### config.mk
export PLATFORM = ihp-sg13g2
export DESIGN_NAME = branch_resolve_unit
export DESIGN_NICKNAME = d
export VERILOG_FILES = /design/src/rtl/branch_pkg.sv /design/src/rtl/branch_bht.sv /design/src/rtl/branch_resolve_unit.sv
export SDC_FILE = /design/constraint.sdc
export NUM_CORES = 1
export LEC_CHECK = 0
export BUFFER_PORTS_ARGS = -buffer_cell sg13g2_buf_2
export CAP_MARGIN = 30
export CELL_PAD_IN_SITES_DETAIL_PLACEMENT = 0
export CELL_PAD_IN_SITES_GLOBAL_PLACEMENT = 1
export CORE_ASPECT_RATIO = 1.4
export CORE_UTILIZATION = 35
export DETAILED_ROUTE_END_ITERATION = 6
export PLACE_DENSITY = 0.82
export RECOVER_POWER = 50
export SLEW_MARGIN = 20
export SYNTH_ARGS = -nofsm -noshare
export SYNTH_HDL_FRONTEND = slang
export SYNTH_SLANG_ARGS = --single-unit
export TNS_END_PERCENT = 1
### constraint.sdc
create_clock -name i_clk -period 1.5 [get_ports i_clk]
set_input_delay 0.375 -clock i_clk [delete_from_list [all_inputs] [get_ports i_clk]]
set_output_delay 0.375 -clock i_clk [all_outputs]
set_load 0.02 [all_outputs]
### src/rtl/branch_pkg.sv
// ---------------------------------------------------------------------------
// branch_pkg
// Shared types and constants for the execute-stage branch resolver.
//   brs_state_t  : resolver FSM states (IDLE, REDIRECT, FLUSH)
//   bht_ctr_t    : 2-bit saturating branch history counter
//   STRONG_NT .. STRONG_T : counter encodings, BHT_RESET is the reset value
//   PC_INCR      : sequential fetch increment
//   bht_next()   : saturating counter update helper
// ---------------------------------------------------------------------------
package branch_pkg;

    typedef enum logic [1:0] {
        IDLE     = 2'd0,
        REDIRECT = 2'd1,
        FLUSH    = 2'd2
    } brs_state_t;

    typedef logic [1:0] bht_ctr_t;

    localparam bht_ctr_t STRONG_NT = 2'd0;
    localparam bht_ctr_t WEAK_NT   = 2'd1;
    localparam bht_ctr_t WEAK_T    = 2'd2;
    localparam bht_ctr_t STRONG_T  = 2'd3;

    localparam bht_ctr_t BHT_RESET = WEAK_NT;

    localparam int PC_INCR = 4;

    // Saturating step toward taken or not-taken.
    function automatic bht_ctr_t bht_next(input bht_ctr_t ctr, input logic taken);
        bht_ctr_t res;
        res = ctr;
        if (taken) begin
            if (ctr != STRONG_T) res = ctr + 2'd1;
        end else begin
            if (ctr != STRONG_NT) res = ctr - 2'd1;
        end
        return res;
    endfunction

endpackage

### src/rtl/branch_bht.sv
// ---------------------------------------------------------------------------
// branch_bht
// Branch history table of 2-bit saturating counters.
// Ports:
//   i_clk, i_rst_n : clock, synchronous active-low reset (all entries WEAK_NT)
//   i_rd_idx       : combinational read index
//   o_rd_taken     : MSB of the indexed counter (predict taken)
//   i_wr_en        : apply a saturating update this edge
//   i_wr_idx       : entry to update
//   i_wr_taken     : update direction (1 = increment, 0 = decrement)
// A read of the entry being written in the same cycle returns the old value.
// ---------------------------------------------------------------------------
module branch_bht
    import branch_pkg::*;
#(
    parameter int ENTRIES = 16,
    parameter int IDX_W   = $clog2(ENTRIES)
) (
    input  logic             i_clk,
    input  logic             i_rst_n,
    input  logic [IDX_W-1:0] i_rd_idx,
    output logic             o_rd_taken,
    input  logic             i_wr_en,
    input  logic [IDX_W-1:0] i_wr_idx,
    input  logic             i_wr_taken
);

    bht_ctr_t r_ctr [ENTRIES];

    assign o_rd_taken = r_ctr[i_rd_idx][1];

    always_ff @(posedge i_clk) begin
        if (!i_rst_n) begin
            for (int i = 0; i < ENTRIES; i++) begin
                r_ctr[i] <= BHT_RESET;
            end
        end else if (i_wr_en) begin
            r_ctr[i_wr_idx] <= bht_next(r_ctr[i_wr_idx], i_wr_taken);
        end
    end

endmodule

### src/rtl/branch_resolve_unit.sv
// ---------------------------------------------------------------------------
// branch_resolve_unit
// Execute-stage branch resolver with a 2-bit BHT and mispredict recovery.
// Optional macro: BRANCH_STATS_EN enables the saturating statistics counters;
// without it o_stat_* are tied to 0.
// Ports:
//   i_clk, i_rst_n           : clock, synchronous active-low reset
//   i_ex_valid / o_ex_ready  : execute handshake (ready only in IDLE)
//   i_ex_is_branch/is_jump   : conditional branch / unconditional jump
//   i_ex_alu_branch_mask     : inversion mask applied to i_ex_alu_cond
//   i_ex_alu_cond            : ALU condition flag
//   i_ex_pred_taken          : prediction used by fetch
//   i_ex_pc, i_ex_target     : instruction PC and branch target
//   o_redirect_valid/_pc, i_redirect_ready : registered redirect to fetch
//   o_flush_if, o_flush_id   : registered flushes, FLUSH_CYCLES long
//   i_lookup_pc/o_lookup_taken : fetch-side combinational prediction
//   o_stat_branches, o_stat_mispredicts : statistics
// ---------------------------------------------------------------------------
module branch_resolve_unit
    import branch_pkg::*;
#(
    parameter int PC_W         = 32,
    parameter int BHT_ENTRIES  = 16,
    parameter int FLUSH_CYCLES = 2
) (
    input  logic            i_clk,
    input  logic            i_rst_n,
    input  logic            i_ex_valid,
    output logic            o_ex_ready,
    input  logic            i_ex_is_branch,
    input  logic            i_ex_is_jump,
    input  logic            i_ex_alu_branch_mask,
    input  logic            i_ex_alu_cond,
    input  logic            i_ex_pred_taken,
    input  logic [PC_W-1:0] i_ex_pc,
    input  logic [PC_W-1:0] i_ex_target,
    output logic            o_redirect_valid,
    input  logic            i_redirect_ready,
    output logic [PC_W-1:0] o_redirect_pc,
    output logic            o_flush_if,
    output logic            o_flush_id,
    input  logic [PC_W-1:0] i_lookup_pc,
    output logic            o_lookup_taken,
    output logic [31:0]     o_stat_branches,
    output logic [31:0]     o_stat_mispredicts
);

    localparam int IDX_W = $clog2(BHT_ENTRIES);
    localparam int CNT_W = $clog2(FLUSH_CYCLES + 1);

    brs_state_t      r_state;
    logic [CNT_W-1:0] r_flush_cnt;
    logic            r_redirect_valid;
    logic [PC_W-1:0] r_redirect_pc;
    logic            r_flush;

    logic w_is_ctl;
    logic w_accept;
    logic w_taken;
    logic w_mispredict;
    logic w_bht_upd;
    logic w_lookup_unused;

    assign o_ex_ready   = (r_state == IDLE);
    assign w_is_ctl     = i_ex_is_branch | i_ex_is_jump;
    assign w_accept     = i_ex_valid & o_ex_ready & w_is_ctl;
    assign w_taken      = i_ex_is_jump ? 1'b1 : (i_ex_alu_cond ^ i_ex_alu_branch_mask);
    assign w_mispredict = (w_taken != i_ex_pred_taken);
    // Jumps carry no direction history, so only pure conditional branches train.
    assign w_bht_upd    = w_accept & i_ex_is_branch & ~i_ex_is_jump;

    // Only the index bits of the fetch PC select a counter.
    assign w_lookup_unused = ^{i_lookup_pc[PC_W-1:2+IDX_W], i_lookup_pc[1:0]};

    branch_bht #(
        .ENTRIES (BHT_ENTRIES),
        .IDX_W   (IDX_W)
    ) u_bht (
        .i_clk      (i_clk),
        .i_rst_n    (i_rst_n),
        .i_rd_idx   (i_lookup_pc[2 +: IDX_W]),
        .o_rd_taken (o_lookup_taken),
        .i_wr_en    (w_bht_upd),
        .i_wr_idx   (i_ex_pc[2 +: IDX_W]),
        .i_wr_taken (w_taken)
    );

    always_ff @(posedge i_clk) begin
        if (!i_rst_n) begin
            r_state          <= IDLE;
            r_flush_cnt      <= '0;
            r_redirect_valid <= 1'b0;
            r_redirect_pc    <= '0;
            r_flush          <= 1'b0;
        end else begin
            case (r_state)
                IDLE: begin
                    if (w_accept && w_mispredict) begin
                        r_redirect_pc    <= w_taken ? i_ex_target : (i_ex_pc + PC_W'(PC_INCR));
                        r_redirect_valid <= 1'b1;
                        r_state          <= REDIRECT;
                    end
                end
                REDIRECT: begin
                    if (i_redirect_ready) begin
                        r_redirect_valid <= 1'b0;
                        r_flush          <= 1'b1;
                        r_flush_cnt      <= CNT_W'(FLUSH_CYCLES);
                        r_state          <= FLUSH;
                    end
                end
                FLUSH: begin
                    // The handshake edge already counts as the first flush cycle,
                    // so the flush drops when the counter would reach zero.
                    r_flush_cnt <= r_flush_cnt - CNT_W'(1);
                    if (r_flush_cnt == CNT_W'(1)) begin
                        r_flush <= 1'b0;
                        r_state <= IDLE;
                    end
                end
                default: begin
                    r_state <= IDLE;
                end
            endcase
        end
    end

    assign o_redirect_valid = r_redirect_valid;
    assign o_redirect_pc    = r_redirect_pc;
    assign o_flush_if       = r_flush;
    assign o_flush_id       = r_flush;

`ifdef BRANCH_STATS_EN
    logic [31:0] r_stat_branches;
    logic [31:0] r_stat_mispredicts;

    always_ff @(posedge i_clk) begin
        if (!i_rst_n) begin
            r_stat_branches    <= '0;
            r_stat_mispredicts <= '0;
        end else if (w_accept) begin
            if (r_stat_branches != 32'hFFFF_FFFF) begin
                r_stat_branches <= r_stat_branches + 32'd1;
            end
            if (w_mispredict && (r_stat_mispredicts != 32'hFFFF_FFFF)) begin
                r_stat_mispredicts <= r_stat_mispredicts + 32'd1;
            end
        end
    end

    assign o_stat_branches    = r_stat_branches;
    assign o_stat_mispredicts = r_stat_mispredicts;
`else
    assign o_stat_branches    = 32'd0;
    assign o_stat_mispredicts = 32'd0;
`endif

endmodule

==> results by group, run 1 <==
Setup path
  • Critical path capture point type: output port
  • Setup slack, reg-to-reg: between 0.1 and 0.15 ns
  • Setup crit start kind: input port
  • Worst Setup EP: o_lookup_taken
  • Worst-path cell chain: buf_2 > mux4_1 > mux4_1 > buf_2
  • CP top delay family: multiplexers
  • Reg2reg end: o_redirect_pc[29]$_SDFFE_PN0P_
  • Critical path startpoint: i_lookup_pc[2]
  • Crit. path cell count: 4
  • Crit Path Max Fanout: 4
  • CP max stage delay: between 0.2 and 0.3 ns
  • Critical path type: input port to output port
  • WP data arrival: between 1 and 1.5 ns
  • Slowest-stage cell, CP: mux4_1
  • Reg2reg start: r_state[1]$_SDFFE_PN0P_
  • Crit path buffers/inverters: 2
  • WP data required: approximately 1.1 ns
  • Reg2Reg Depth: 8

Floorplan
  • Number of core rows: 48
  • Core Region: around 24000 um2
  • # Taps: 0
  • Die area: 36700 um2
  • Starting density of the core: 0.358
  • Die width: 167 um
  • IO Pins: approximately 210
  • Chip Height: 220 um

Layout
  • Share of cells above drive strength 1: 0.150
  • Layout area overhead: 28.9%
  • Multi-input combinational cell area: 4000 um2
  • Core Util, Final: 0.461
  • Antenna cells: 0
  • Final cell count without fillers: between 800 and 900
  • Fin nets: roughly 900
  • Number of fill cells: roughly 1500
  • Register Area: about 3400 um2
  • Final instance area: between 10000 and 15000 um2

Yosys
  • Post-synthesis sequential area ratio: 0.402
  • Cell area after synthesis: around 8500 um2
  • Synthesized flop and latch total: 70
  • Cells after Synth: approximately 560
  • Cell variety after synth: 32
  • Yosys top cell by area: dfrbpq_1
  • Top cells by area, synth: dfrbpq_1 40%, buf_1 7.2%, o21ai_1 6.5%
  • Avg Inst Size Synth: between 15 and 20 um2
  • Post-synth top area share: 0.402
  • YS warnings: 1

Global route
  • Largest net degree at the start of global routing: 17
  • Initial antenna violation count: 0
  • GRT Overall Usage: 0.0753
  • Vias in the first global route: 4482
  • Total global routing overflow: 0
  • First-pass GRT wire length: roughly 31000 um

Placement
  • Post-detail-place hpwl: around 17000 um
  • DP Area: around 10000 um2
  • DP Worst Slack: -0.234 ns
  • Buffers on Ports: 113
  • Cells after DPL: 777
  • Placer Congestion: between 0.5 and 0.6

Timing
  • # setup viols final: 0
  • Worst slew pin tran: approximately 0.21 ns
  • Rel. slew slack: 0.915
  • Final hold vios: 0
  • Final Hold Slack: 0.291 ns
  • Post-Route Skew: about 0.008 ns
  • Setup total negative slack: 0 ns
  • Pins over their fanout limit: 1
  • Final Cycle Share: 0.979
  • Max Clk Rate: ~680 MHz
  • Period minus WS final: 1.47 ns
  • Slew Limit Fails: 0
  • RSZ-0062 raised after global routing: false
  • Final WS setup: 0.0310 ns

Routing
  • Drt via density: approximately 5.3
  • Post-DRT Antenna Nets: 0
  • Initial DRT Pass Iterations: 4
  • DRC: 0
  • Post-DR wirelength/cell: 25.0 um
  • Final wirelength: 20100 um
  • Routed vias: ~4300
  • Initial DRC Count: approximately 190

Clock network
  • Worst-path clk slew: approximately 0.030 ns
  • Cts bufs inserted: 17
  • Clk buf depth: 2
  • Hold_buf cts: 0
  • Post-CTS Setup Bufs: 0
  • CTS Sinks: 70
  • H-tree levels: 4
  • Root Buffer: buf_8
  • CTS tree: built
  • Skew-Pair Late Insertion Delay: roughly 0.29 ns

Job
  • Max_cap viols: 0

Worst hold path
  • Worst hold path class: flop to flop
  • Hold path cells: 2

Outcome
  • Violated checks: max-fanout violations
  • Status: finished with violations

Pwr
  • Leakage: ~850 nW
  • VDD IR max: between 0.015 and 0.02 V
  • PwrDens: ~500 nW/um2
  • Total chip power: 5.49 mW
final cells by class:
cell class              count  share of cell area
inverters                   7             0.00346
multi-input cells         367               0.364
repair buffers            199               0.160
tie cells                 134              0.0884
clock buffers              17              0.0681
flip-flops and latches     70               0.312
clock inverters            10             0.00495
layer usage:
layer   part of all wire  wire (um)  global-route usage
Metal5                 0          0                   0
Metal4             0.030        596                   0
Metal3              0.43       8600               0.112
Metal2              0.54      10900               0.200
timing repair:
| action | CTS | global route |
|---|---|---|
| resized for setup | 0 | 3 |
| hold endpoints to repair | 0 | 0 |
| endpoints found under the setup margin | 0 | 11 |
worst reg2reg max path, stage by stage (launching register included):
cell,delay (ns)
dfrbpq_1,0.24
nor2_1,0.11
buf_1,0.11
and3_1,0.16
and3_2,0.18
buf_2,0.14
nand3_1,0.10
a21o_1,0.14
o21ai_1,0.05
logic make-up after synthesis:
family / share of synthesized area
buf+inv: 0.127
flops: 0.402
other cells: 0.00170
xor+xnor: 0.0493
compound gates: 0.107
simple gates: 0.216
mux: 0.0963
synthesized netlist by cell type, drive strengths merged:
cell type and count:
or3 1, xnor2 14, and3 3, nand4 14
and2 11, xor2 15, a221oi 1, a21oi 22
nor2b 9, nand3 48, or2 4, o21ai 61
nand3b 1, inv 7, a22oi 4, and4 7
nor2 19, mux4 13, a21o 8, tielo 1
mux2 18, dfrbpq 70, nand2b 23, nand2 65
nor3 6, tiehi 1, buf 109
report_power, final:
group          internal [mW]  total (mW)  switching [mW]
sequential              2.55        2.58          0.0262
clock                   1.61        2.29           0.672
combinational          0.248       0.624           0.376
how the worst min path moves through the flow:
stage / start / endpoint / slack, ns
after floorplan: u_bht.r_ctr[1][1]$_SDFFCE_PN0P_ / u_bht.r_ctr[1][1]$_SDFFCE_PN0P_ / 0.28
after global placement: o_redirect_pc[22]$_SDFFE_PN0P_ / o_redirect_pc[22]$_SDFFE_PN0P_ / 0.28
after detailed placement: o_redirect_pc[3]$_SDFFE_PN0P_ / o_redirect_pc[3]$_SDFFE_PN0P_ / 0.29
after CTS: i_redirect_ready / r_state[0]$_SDFFE_PN0P_ / 0.28
after global routing: i_redirect_ready / r_state[0]$_SDFFE_PN0P_ / 0.27
final: o_redirect_pc[11]$_SDFFE_PN0P_ / o_redirect_pc[11]$_SDFFE_PN0P_ / 0.29
flip-flops by register name, indices dropped and copies added, names as in the netlist:
name,count
o_flush_id,1
o_redirect_pc,32
o_redirect_valid,1
u_bht.r_ctr,32
r_flush_cnt,2
r_state,2
placed cells by master (no fill, tap or decap), types with 18 or more instances in the layout:
master / n
nor2_1: 19
tiehi: 70
nand2_1: 65
nand3_1: 48
nand2b_1: 23
dfrbpq_1: 70
o21ai_1: 61
buf_2: 90
buf_1: 96
tielo: 64
mux2_1: 18
a21oi_1: 22
Note: power is estimated with default switching activity, not from simulation.
==> inputs of run 2 (changes only) <==
- ABC_AREA: not set -> 1
- CORE_UTILIZATION: 35 -> 33
- TNS_END_PERCENT: 1 -> not set
==> run 2 against run 1 <==
Compared with the run above:
- the flow finishes with violations (max-fanout violations, negative setup slack)
- clock skew fell by 0.0023 ns
- sequential share of layout area fell by 0.48 points
- clock power barely moved
- largest cell class is now registers
- die area fell by 1.8%
- via count rose by 3.7%
- count of clock-buffer cells in the layout did not move
- power rose by 0.82%
==> results by group, run 2 <==
Outcome
  • Status: finished with violations (unchanged)
  • Violated checks: max-fanout violations, negative setup slack (was max-fanout violations)

Global route
  • Initial antenna violation count: 0 (unchanged)
  • GRT Overall Usage: 0.0765 (was 0.0753)
  • Vias in the first global route: 4581 (was 4482)
  • First-pass GRT wire length: 30300 um (was 30800 um)
  • Total global routing overflow: 0 (unchanged)
  • Largest net degree at the start of global routing: 17 (unchanged)

Timing
  • Rel. slew slack: 0.903 (was 0.915)
  • Post-Route Skew: 0.00573 ns (was 0.00799 ns)
  • Final hold vios: 0 (unchanged)
  • Final Cycle Share: 1.40 (was 0.979)
  • # setup viols final: 16 (was 0)
  • Setup total negative slack: -6.09 ns (was 0 ns)
  • Final WS setup: -0.594 ns (was 0.0310 ns)
  • Final Hold Slack: 0.293 ns (was 0.291 ns)
  • Period minus WS final: 2.09 ns (was 1.47 ns)
  • Max Clk Rate: 478 MHz (was 681 MHz)
  • Slew Limit Fails: 0 (unchanged)
  • Worst slew pin tran: 0.242 ns (was 0.213 ns)
  • RSZ-0062 raised after global routing: true (was false)
  • Pins over their fanout limit: 1 (unchanged)

Worst hold path
  • Worst hold path class: input port to flop (was flop to flop)

Routing
  • Top Layer Used: Metal5 (was Metal4)
  • Initial DRC Count: 250 (was 185)
  • Metal2 Wirelength: 10100 um (was 10900 um)
  • Drt via density: 4.89 (was 5.31)
  • DRC: 0 (unchanged)
  • Final wirelength: 20300 um (was 20100 um)
  • Post-DR wirelength/cell: 22.5 um (was 25.0 um)
  • Metal3 WL post-DR: 9380 um (was 8600 um)
  • Initial DRT Pass Iterations: 4 (unchanged)
  • WL Metal4: 808 um (was 596 um)
  • Post-DRT Antenna Nets: 0 (unchanged)
  • Routed vias: 4424 (was 4266)

Pwr
  • PwrDens: 494 nW/um2 (was 499 nW/um2)
  • VDD IR max: 0.00705 V (was 0.0169 V)
  • Leakage: 791 nW (was 850 nW)

Layout
  • Antenna cells: 0 (unchanged)
  • Layout area overhead: 42.5% (was 28.9%)
  • Number of fill cells: 1473 (was 1503)
  • Most frequent cells in the layout: 116 x buf_1, 98 x buf_2, 84 x inv_1, 70 x tiehi, 68 x o21ai_1 (was 96 x buf_1, 90 x buf_2, 70 x dfrbpq_1, 70 x tiehi, 65 x nand2_1)
  • Commonest non-fill, non-tap cell in the layout: buf_1 (unchanged)
  • Share of cells above drive strength 1: 0.186 (was 0.150)
  • Fin nets: 1002 (was 901)

Setup path
  • Critical path type: input port to flop (was input port to output port)
  • WP data required: 1.66 ns (was 1.12 ns)
  • Slowest-stage cell, CP: nand4_1 (was mux4_1)
  • Critical path capture point type: flop (was output port)
  • Critical path's most frequent cell: nand4_1
  • CP max stage delay: 0.17 ns (was 0.26 ns)
  • Crit Path Max Fanout: 5 (was 4)
  • WP data arrival: 2.26 ns (was 1.09 ns)
  • Setup crit start kind: input port (unchanged)
  • Worst-path cell chain: buf_16 > nand2_2 > nor2_2 > nand4_1 > nor3_2 > buf_1 > nand4_1 > nor3_2 > nand4_1 > nor3_2 > nand4_1 > buf_2 > nor4_2 > buf_2 > nand2_2 > nor2_2 > nand3b_1 > nand2b_2 > a21oi_2 (was buf_2 > mux4_1 > mux4_1 > buf_2)

Yosys
  • Avg Inst Size Synth: 13.1 um2 (was 15.4 um2)
  • Cell area after synthesis: 7860 um2 (was 8530 um2)
  • Yosys top cell by area: dfrbpq_1 (unchanged)
  • Post-synthesis sequential area ratio: 0.436 (was 0.402)
  • YS warnings: 1 (unchanged)
  • Synth top cells by count: 86 x buf_1, 79 x inv_1, 73 x a21oi_1 (was 85 x buf_1, 70 x dfrbpq_1, 65 x nand2_1)
  • Cells after Synth: 602 (was 555)
  • Most common cell in the netlist: buf_1 (unchanged)
  • Post-synth top area share: 0.436 (was 0.402)
  • Synthesized flop and latch total: 70 (unchanged)
  • Top cells by area, synth: dfrbpq_1 44%, a21oi_1 8.4%, buf_1 7.9% (was dfrbpq_1 40%, buf_1 7.2%, o21ai_1 6.5%)
  • Top FF cell, synth: dfrbpq_1 (unchanged)
  • Cell variety after synth: 29 (was 32)

Clock network
  • H-tree levels: 4 (unchanged)
  • CTS tree: built (unchanged)
  • Worst-path clk slew: 0.03 ns (about the same)
  • Skew-Pair Late Insertion Delay: 0.29 ns (about the same)
  • Root Buffer: buf_8 (unchanged)
  • CTS Sinks: 70 (unchanged)
  • Clk buf depth: 2 (unchanged)
  • Cts bufs inserted: 17 (unchanged)

Placement
  • Buffers on Ports: 113 (unchanged)
  • Post-detail-place hpwl: 17100 um (was 16900 um)
  • Placer Congestion: 0.580 (was 0.579)

Floorplan
  • # Taps: 0 (unchanged)
  • Starting density of the core: 0.340 (was 0.358)
  • Die area: 36000 um2 (was 36700 um2)
  • Core Region: 23100 um2 (was 23900 um2)
  • Number of core rows: 47 (was 48)
  • Die width: 165 um (was 167 um)
  • Chip Height: 218 um (was 220 um)
  • IO Pins: 206 (unchanged)

Job
  • Max_cap viols: 0 (unchanged)
==> run 2: cell types whose count changed after synthesis, moves of 18 or more <==
cell	before	now
a22oi_1	4	34
nor2_1	19	54
inv_1	7	79
a21oi_1	22	73
mux2_1	18	0
nand3_1	48	12
==> run 2: worst max-delay path, delay by kind of cell <==
family	cells	cell delay, ns
AOI/OAI and AO/OA	1	0.07
buffers and inverters	4	0.37
and+or+nand+nor	14	1.44
==> run 2: timing repair <==
action,CTS,global route
gates cloned,0,0
endpoints found under the setup margin,22,54
pin swaps,7,10
setup buffers,20,11
resized for setup,10,23
hold buffers,0,0
==> run 2: area by class of cell <==
class,count,area (um2),share of cell area
multi-input cells,363,3420,0.305
inverters,79,439,0.0392
flip-flops and latches,70,3440,0.307
clock buffers,17,749,0.0669
clock inverters,10,54.4,0.00486
tie cells,134,973,0.0868
repair buffers,232,2130,0.190
==> run 2: cell families after synthesis <==
family,share of synthesized area
flip-flops,0.436
other,0.00185
AO/OA/AOI/OAI,0.229
XOR/XNOR,0.0203
buffers and inverters,0.136
AND/OR/NAND/NOR,0.176
==> run 2: path summary, 6_finish.rpt <==
kind / from / end / slack [ns] / cells past startpoint
max reg2reg: u_bht.r_ctr[1][1]$_SDFFCE_PN0P_ / u_bht.r_ctr[9][0]$_SDFFCE_PN1P_ / 0.23 / 10
min: i_ex_target[12] / o_redirect_pc[12]$_SDFFE_PN0P_ / 0.29 / 3
min reg2reg: u_bht.r_ctr[8][0]$_SDFFCE_PN1P_ / u_bht.r_ctr[8][0]$_SDFFCE_PN1P_ / 0.30 / 2
max: i_ex_pc[4] / o_redirect_pc[30]$_SDFFE_PN0P_ / -0.59 / 19
==> run 2: metal layers <==
| layer | global-route usage | vias to the layer above |
|---|---|---|
| Metal1 | - | 2452 |
| Metal2 | 0.183 | 1876 |
| Metal3 | 0.126 | 94 |
| Metal4 | 0.00134 | 2 |
| Metal5 | 0 | - |
==> run 2: stage by stage <==
| stage | area (um2) | setup slack (ns) | cells | power (mW) | utilization |
|---|---|---|---|---|---|
| CTS | 11200 | -0.522 | 910 | 5.57 | 0.485 |
| detailed placement | 10200 | -0.899 | 864 | 3.26 | 0.441 |
| global placement | 10200 | -0.857 | 864 | 3.26 | 0.441 |
| finish | 11200 | -0.594 | 905 | 5.54 | 0.485 |
| global route | 11200 | -0.787 | 905 | 5.73 | 0.485 |
| floorplan | 8820 | -0.983 | 734 | 2.98 | - |
==> run 2: power breakdown <==
group	switching [mW]	internal, mW
Sequential	0.0265	2.57
Clock	0.671	1.61
Combinational	0.406	0.253
Total	1.10	4.43
==> inputs of run 3 (changes only) <==
- PLACE_DENSITY: 0.82 -> 0.76
==> run 3 against run 2 <==
Compared with the run above:
- the flow still finishes with violations (max-fanout violations, negative setup slack)
- critical path depth shrank 2
- cell area shrank 0.78%
- clock skew shrank 0.0020 ns
- highest routed layer is now Metal4
- worst setup slack gained 0.072 ns
- cell count grew 0.11%
- combinational power shrank 3%
- global-route usage grew 0.49 points
- flip-flop and latch count is the same
- register-to-register slack lost 0.06 ns
- first-iteration DRC count grew 8.4%
- critical endpoint unchanged
- maximum frequency grew 3.6%
- clock power is essentially flat
==> results by group, run 3 (synthesis gave the netlist of run 2 again) <==
Setup path
  • Slowest-stage cell, CP: nand4_1 (unchanged)
  • Critical path capture point type: flop (unchanged)
  • Setup crit start kind: input port (unchanged)
  • CP top delay family: simple AND/OR/NAND/NOR gates (unchanged)
  • Reg2Reg Depth: 8 (was 10)
  • WP data required: 1.67 ns (was 1.66 ns)
  • Worst-path cell chain: buf_8 > nand2_2 > nor2_2 > nand4_1 > nor3_2 > nand4_1 > nor3_2 > nand4_1 > nor3_2 > nand4_1 > nor4_2 > buf_2 > nand2_2 > nor2_2 > nand3b_1 > nand2b_2 > a21oi_1 (was buf_16 > nand2_2 > nor2_2 > nand4_1 > nor3_2 > buf_1 > nand4_1 > nor3_2 > nand4_1 > nor3_2 > nand4_1 > buf_2 > nor4_2 > buf_2 > nand2_2 > nor2_2 > nand3b_1 > nand2b_2 > a21oi_2)
  • Critical path's most frequent cell: nand4_1 (unchanged)
  • Crit path buffers/inverters: 2 (was 4)
  • Critical path type: input port to flop (unchanged)
  • Crit. path cell count: 17 (was 19)
  • Setup slack, reg-to-reg: 0.17 ns (was 0.23 ns)
  • Crit Path Max Fanout: 3 (was 5)
  • WP data arrival: 2.19 ns (was 2.26 ns)
  • CP max stage delay: 0.17 ns (about the same)
  • Critical path startpoint: i_ex_pc[5] (was i_ex_pc[4])
  • Reg2reg start: r_state[0]$_SDFFE_PN0P_ (was u_bht.r_ctr[1][1]$_SDFFCE_PN0P_)

Clock network
  • Cts bufs inserted: 17 (unchanged)
  • Worst-path clk slew: 0.03 ns (about the same)
  • Clk buf depth: 2 (unchanged)
  • Hold_buf cts: 0 (unchanged)
  • CTS tree: built (unchanged)
  • Root Buffer: buf_8 (unchanged)
  • Skew-Pair Late Insertion Delay: 0.29 ns (about the same)
  • H-tree levels: 4 (unchanged)
  • CTS Sinks: 70 (unchanged)

Layout
  • Antenna cells: 0 (unchanged)
  • Multi-input combinational cell area: 3400 um2 (was 3420 um2)
  • Layout area overhead: 41.4% (was 42.5%)
  • Most frequent cells in the layout: 135 x buf_1, 86 x inv_1, 82 x buf_2, 71 x a21oi_1, 70 x tiehi (was 116 x buf_1, 98 x buf_2, 84 x inv_1, 70 x tiehi, 68 x o21ai_1)
  • Register Area: 3430 um2 (was 3440 um2)
  • Number of fill cells: 1467 (was 1473)
  • Share of cells above drive strength 1: 0.156 (was 0.186)
  • Commonest non-fill, non-tap cell in the layout: buf_1 (unchanged)
  • Fin nets: 1003 (was 1002)

Worst hold path
  • Hold path cells: 3 (unchanged)
  • Worst min-delay path startpoint: i_ex_target[3] (was i_ex_target[12])
  • Worst hold path class: input port to flop (unchanged)

Floorplan
  • IO Pins: 206 (unchanged)
  • Die width: 165 um (unchanged)
  • Starting density of the core: 0.340 (unchanged)
  • Number of core rows: 47 (unchanged)
  • Die area: 36000 um2 (unchanged)
  • # Taps: 0 (unchanged)
  • Chip Height: 218 um (unchanged)
  • Core Region: 23100 um2 (unchanged)

Timing
  • Rel. slew slack: 0.911 (was 0.903)
  • Final Cycle Share: 1.35 (was 1.40)
  • Final hold vios: 0 (unchanged)
  • Period minus WS final: 2.02 ns (was 2.09 ns)
  • Slew Limit Fails: 0 (unchanged)
  • RSZ-0062 raised after global routing: true (unchanged)
  • Final Hold Slack: 0.298 ns (was 0.293 ns)
  • Worst slew pin tran: 0.223 ns (was 0.242 ns)
  • Max Clk Rate: 495 MHz (was 478 MHz)
  • # setup viols final: 17 (was 16)
  • Post-Route Skew: 0.00377 ns (was 0.00573 ns)
  • Pins over their fanout limit: 1 (unchanged)
  • Final WS setup: -0.522 ns (was -0.594 ns)

Outcome
  • Status: finished with violations (unchanged)
  • Violated checks: max-fanout violations, negative setup slack (unchanged)

Routing
  • Drt via density: 5.04 (was 4.89)
  • Initial DRT Pass Iterations: 4 (unchanged)
  • Post-DRT Antenna Nets: 0 (unchanged)
  • Initial DRC Count: 271 (was 250)
  • Routed vias: 4566 (was 4424)
  • Post-DR wirelength/cell: 23.8 um (was 22.5 um)
  • Final wirelength: 21600 um (was 20300 um)
  • DRC: 0 (unchanged)

Pwr
  • Leakage: 796 nW (was 791 nW)
  • Clock Power Share: 0.415 (was 0.413)
  • Net Sw Frac: 0.202 (was 0.199)
  • VDD IR max: 0.00768 V (was 0.00705 V)
  • Comb pwr share: 0.116 (was 0.119)
  • Net Sw Power: 1.12 mW (was 1.10 mW)
  • Total chip power: 5.53 mW (was 5.54 mW)
  • PwrDens: 497 nW/um2 (was 494 nW/um2)
  • Internal Power: 4.41 mW (was 4.43 mW)
  • Sequential Power Share: 0.469 (was 0.468)

Placement
  • Placer Congestion: 0.610 (was 0.580)
  • Post-detail-place hpwl: 18100 um (was 17100 um)
  • Buffers on Ports: 113 (unchanged)

Global route
  • Initial antenna violation count: 0 (unchanged)
  • Total global routing overflow: 0 (unchanged)
  • First-pass GRT wire length: 32500 um (was 30300 um)
  • Largest net degree at the start of global routing: 17 (unchanged)
  • GRT Overall Usage: 0.0814 (was 0.0765)
  • Vias in the first global route: 4775 (was 4581)

Job
  • Max_cap viols: 0 (unchanged)
run 3: per-layer routing:
metal / up-vias / global-route usage / wire, um
Metal1: 2460 / - / -
Metal2: 1988 / 0.195 / 11000
Metal3: 118 / 0.132 / 9720
Metal4: 0 / 0.00427 / 808
Metal5: - / 0 / 0
run 3: worst paths after layout:
check	endpoint
hold / removal	o_redirect_pc[3]$_SDFFE_PN0P_
hold reg to reg	u_bht.r_ctr[10][0]$_SDFFCE_PN1P_
setup / recovery	o_redirect_pc[30]$_SDFFE_PN0P_
setup reg to reg	o_redirect_pc[12]$_SDFFE_PN0P_
run 3: worst reg2reg max path, delay by kind of cell (launching register included):
| family | cells | stage delay, ns |
|---|---|---|
| flip-flops | 1 | 0.19 |
| buffers and inverters | 2 | 0.34 |
| AO/OA/AOI/OAI | 3 | 0.30 |
| AND/OR/NAND/NOR | 3 | 0.35 |
run 3: power by group through the flow:
stage	combinational, mW	clock, mW	sequential, mW
after floorplan	0.336	0	2.64
after global placement	0.616	0	2.62
after detailed placement	0.623	0	2.62
after CTS	0.637	2.34	2.60
after global routing	0.706	2.42	2.60
final	0.640	2.30	2.59
run 3: cell type report:
class,count,area share
flip-flops and latches,70,0.309
multi-input cells,363,0.306
repair buffers,233,0.186
tie cells,134,0.0875
clock buffers,17,0.0674
inverters,79,0.0395
clock inverters,10,0.00490
run 3: what timing repair did:
action / CTS / global route
cloned: 0 / 0
setup buffers: 17 / 4
pin swaps: 3 / 5
resized for setup: 12 / 16
hold endpoints to repair: 0 / 0
endpoints found under the setup margin: 15 / 52
run 3: per-stage QoR:
| step | util | setup slack, ns | instance area, um2 | TNS [ns] | cells |
|---|---|---|---|---|---|
| after detailed placement | 0.438 | -0.870 | 10100 | -18.78 | 866 |
| after global routing | 0.481 | -0.731 | 11100 | -8.67 | 906 |
| after global placement | 0.438 | -0.817 | 10100 | -16.74 | 866 |
| after CTS | 0.482 | -0.530 | 11100 | -6.19 | 909 |
| after floorplan | - | -0.983 | 8820 | -9.87 | 734 |
| final | 0.481 | -0.522 | 11100 | -5.70 | 906 |
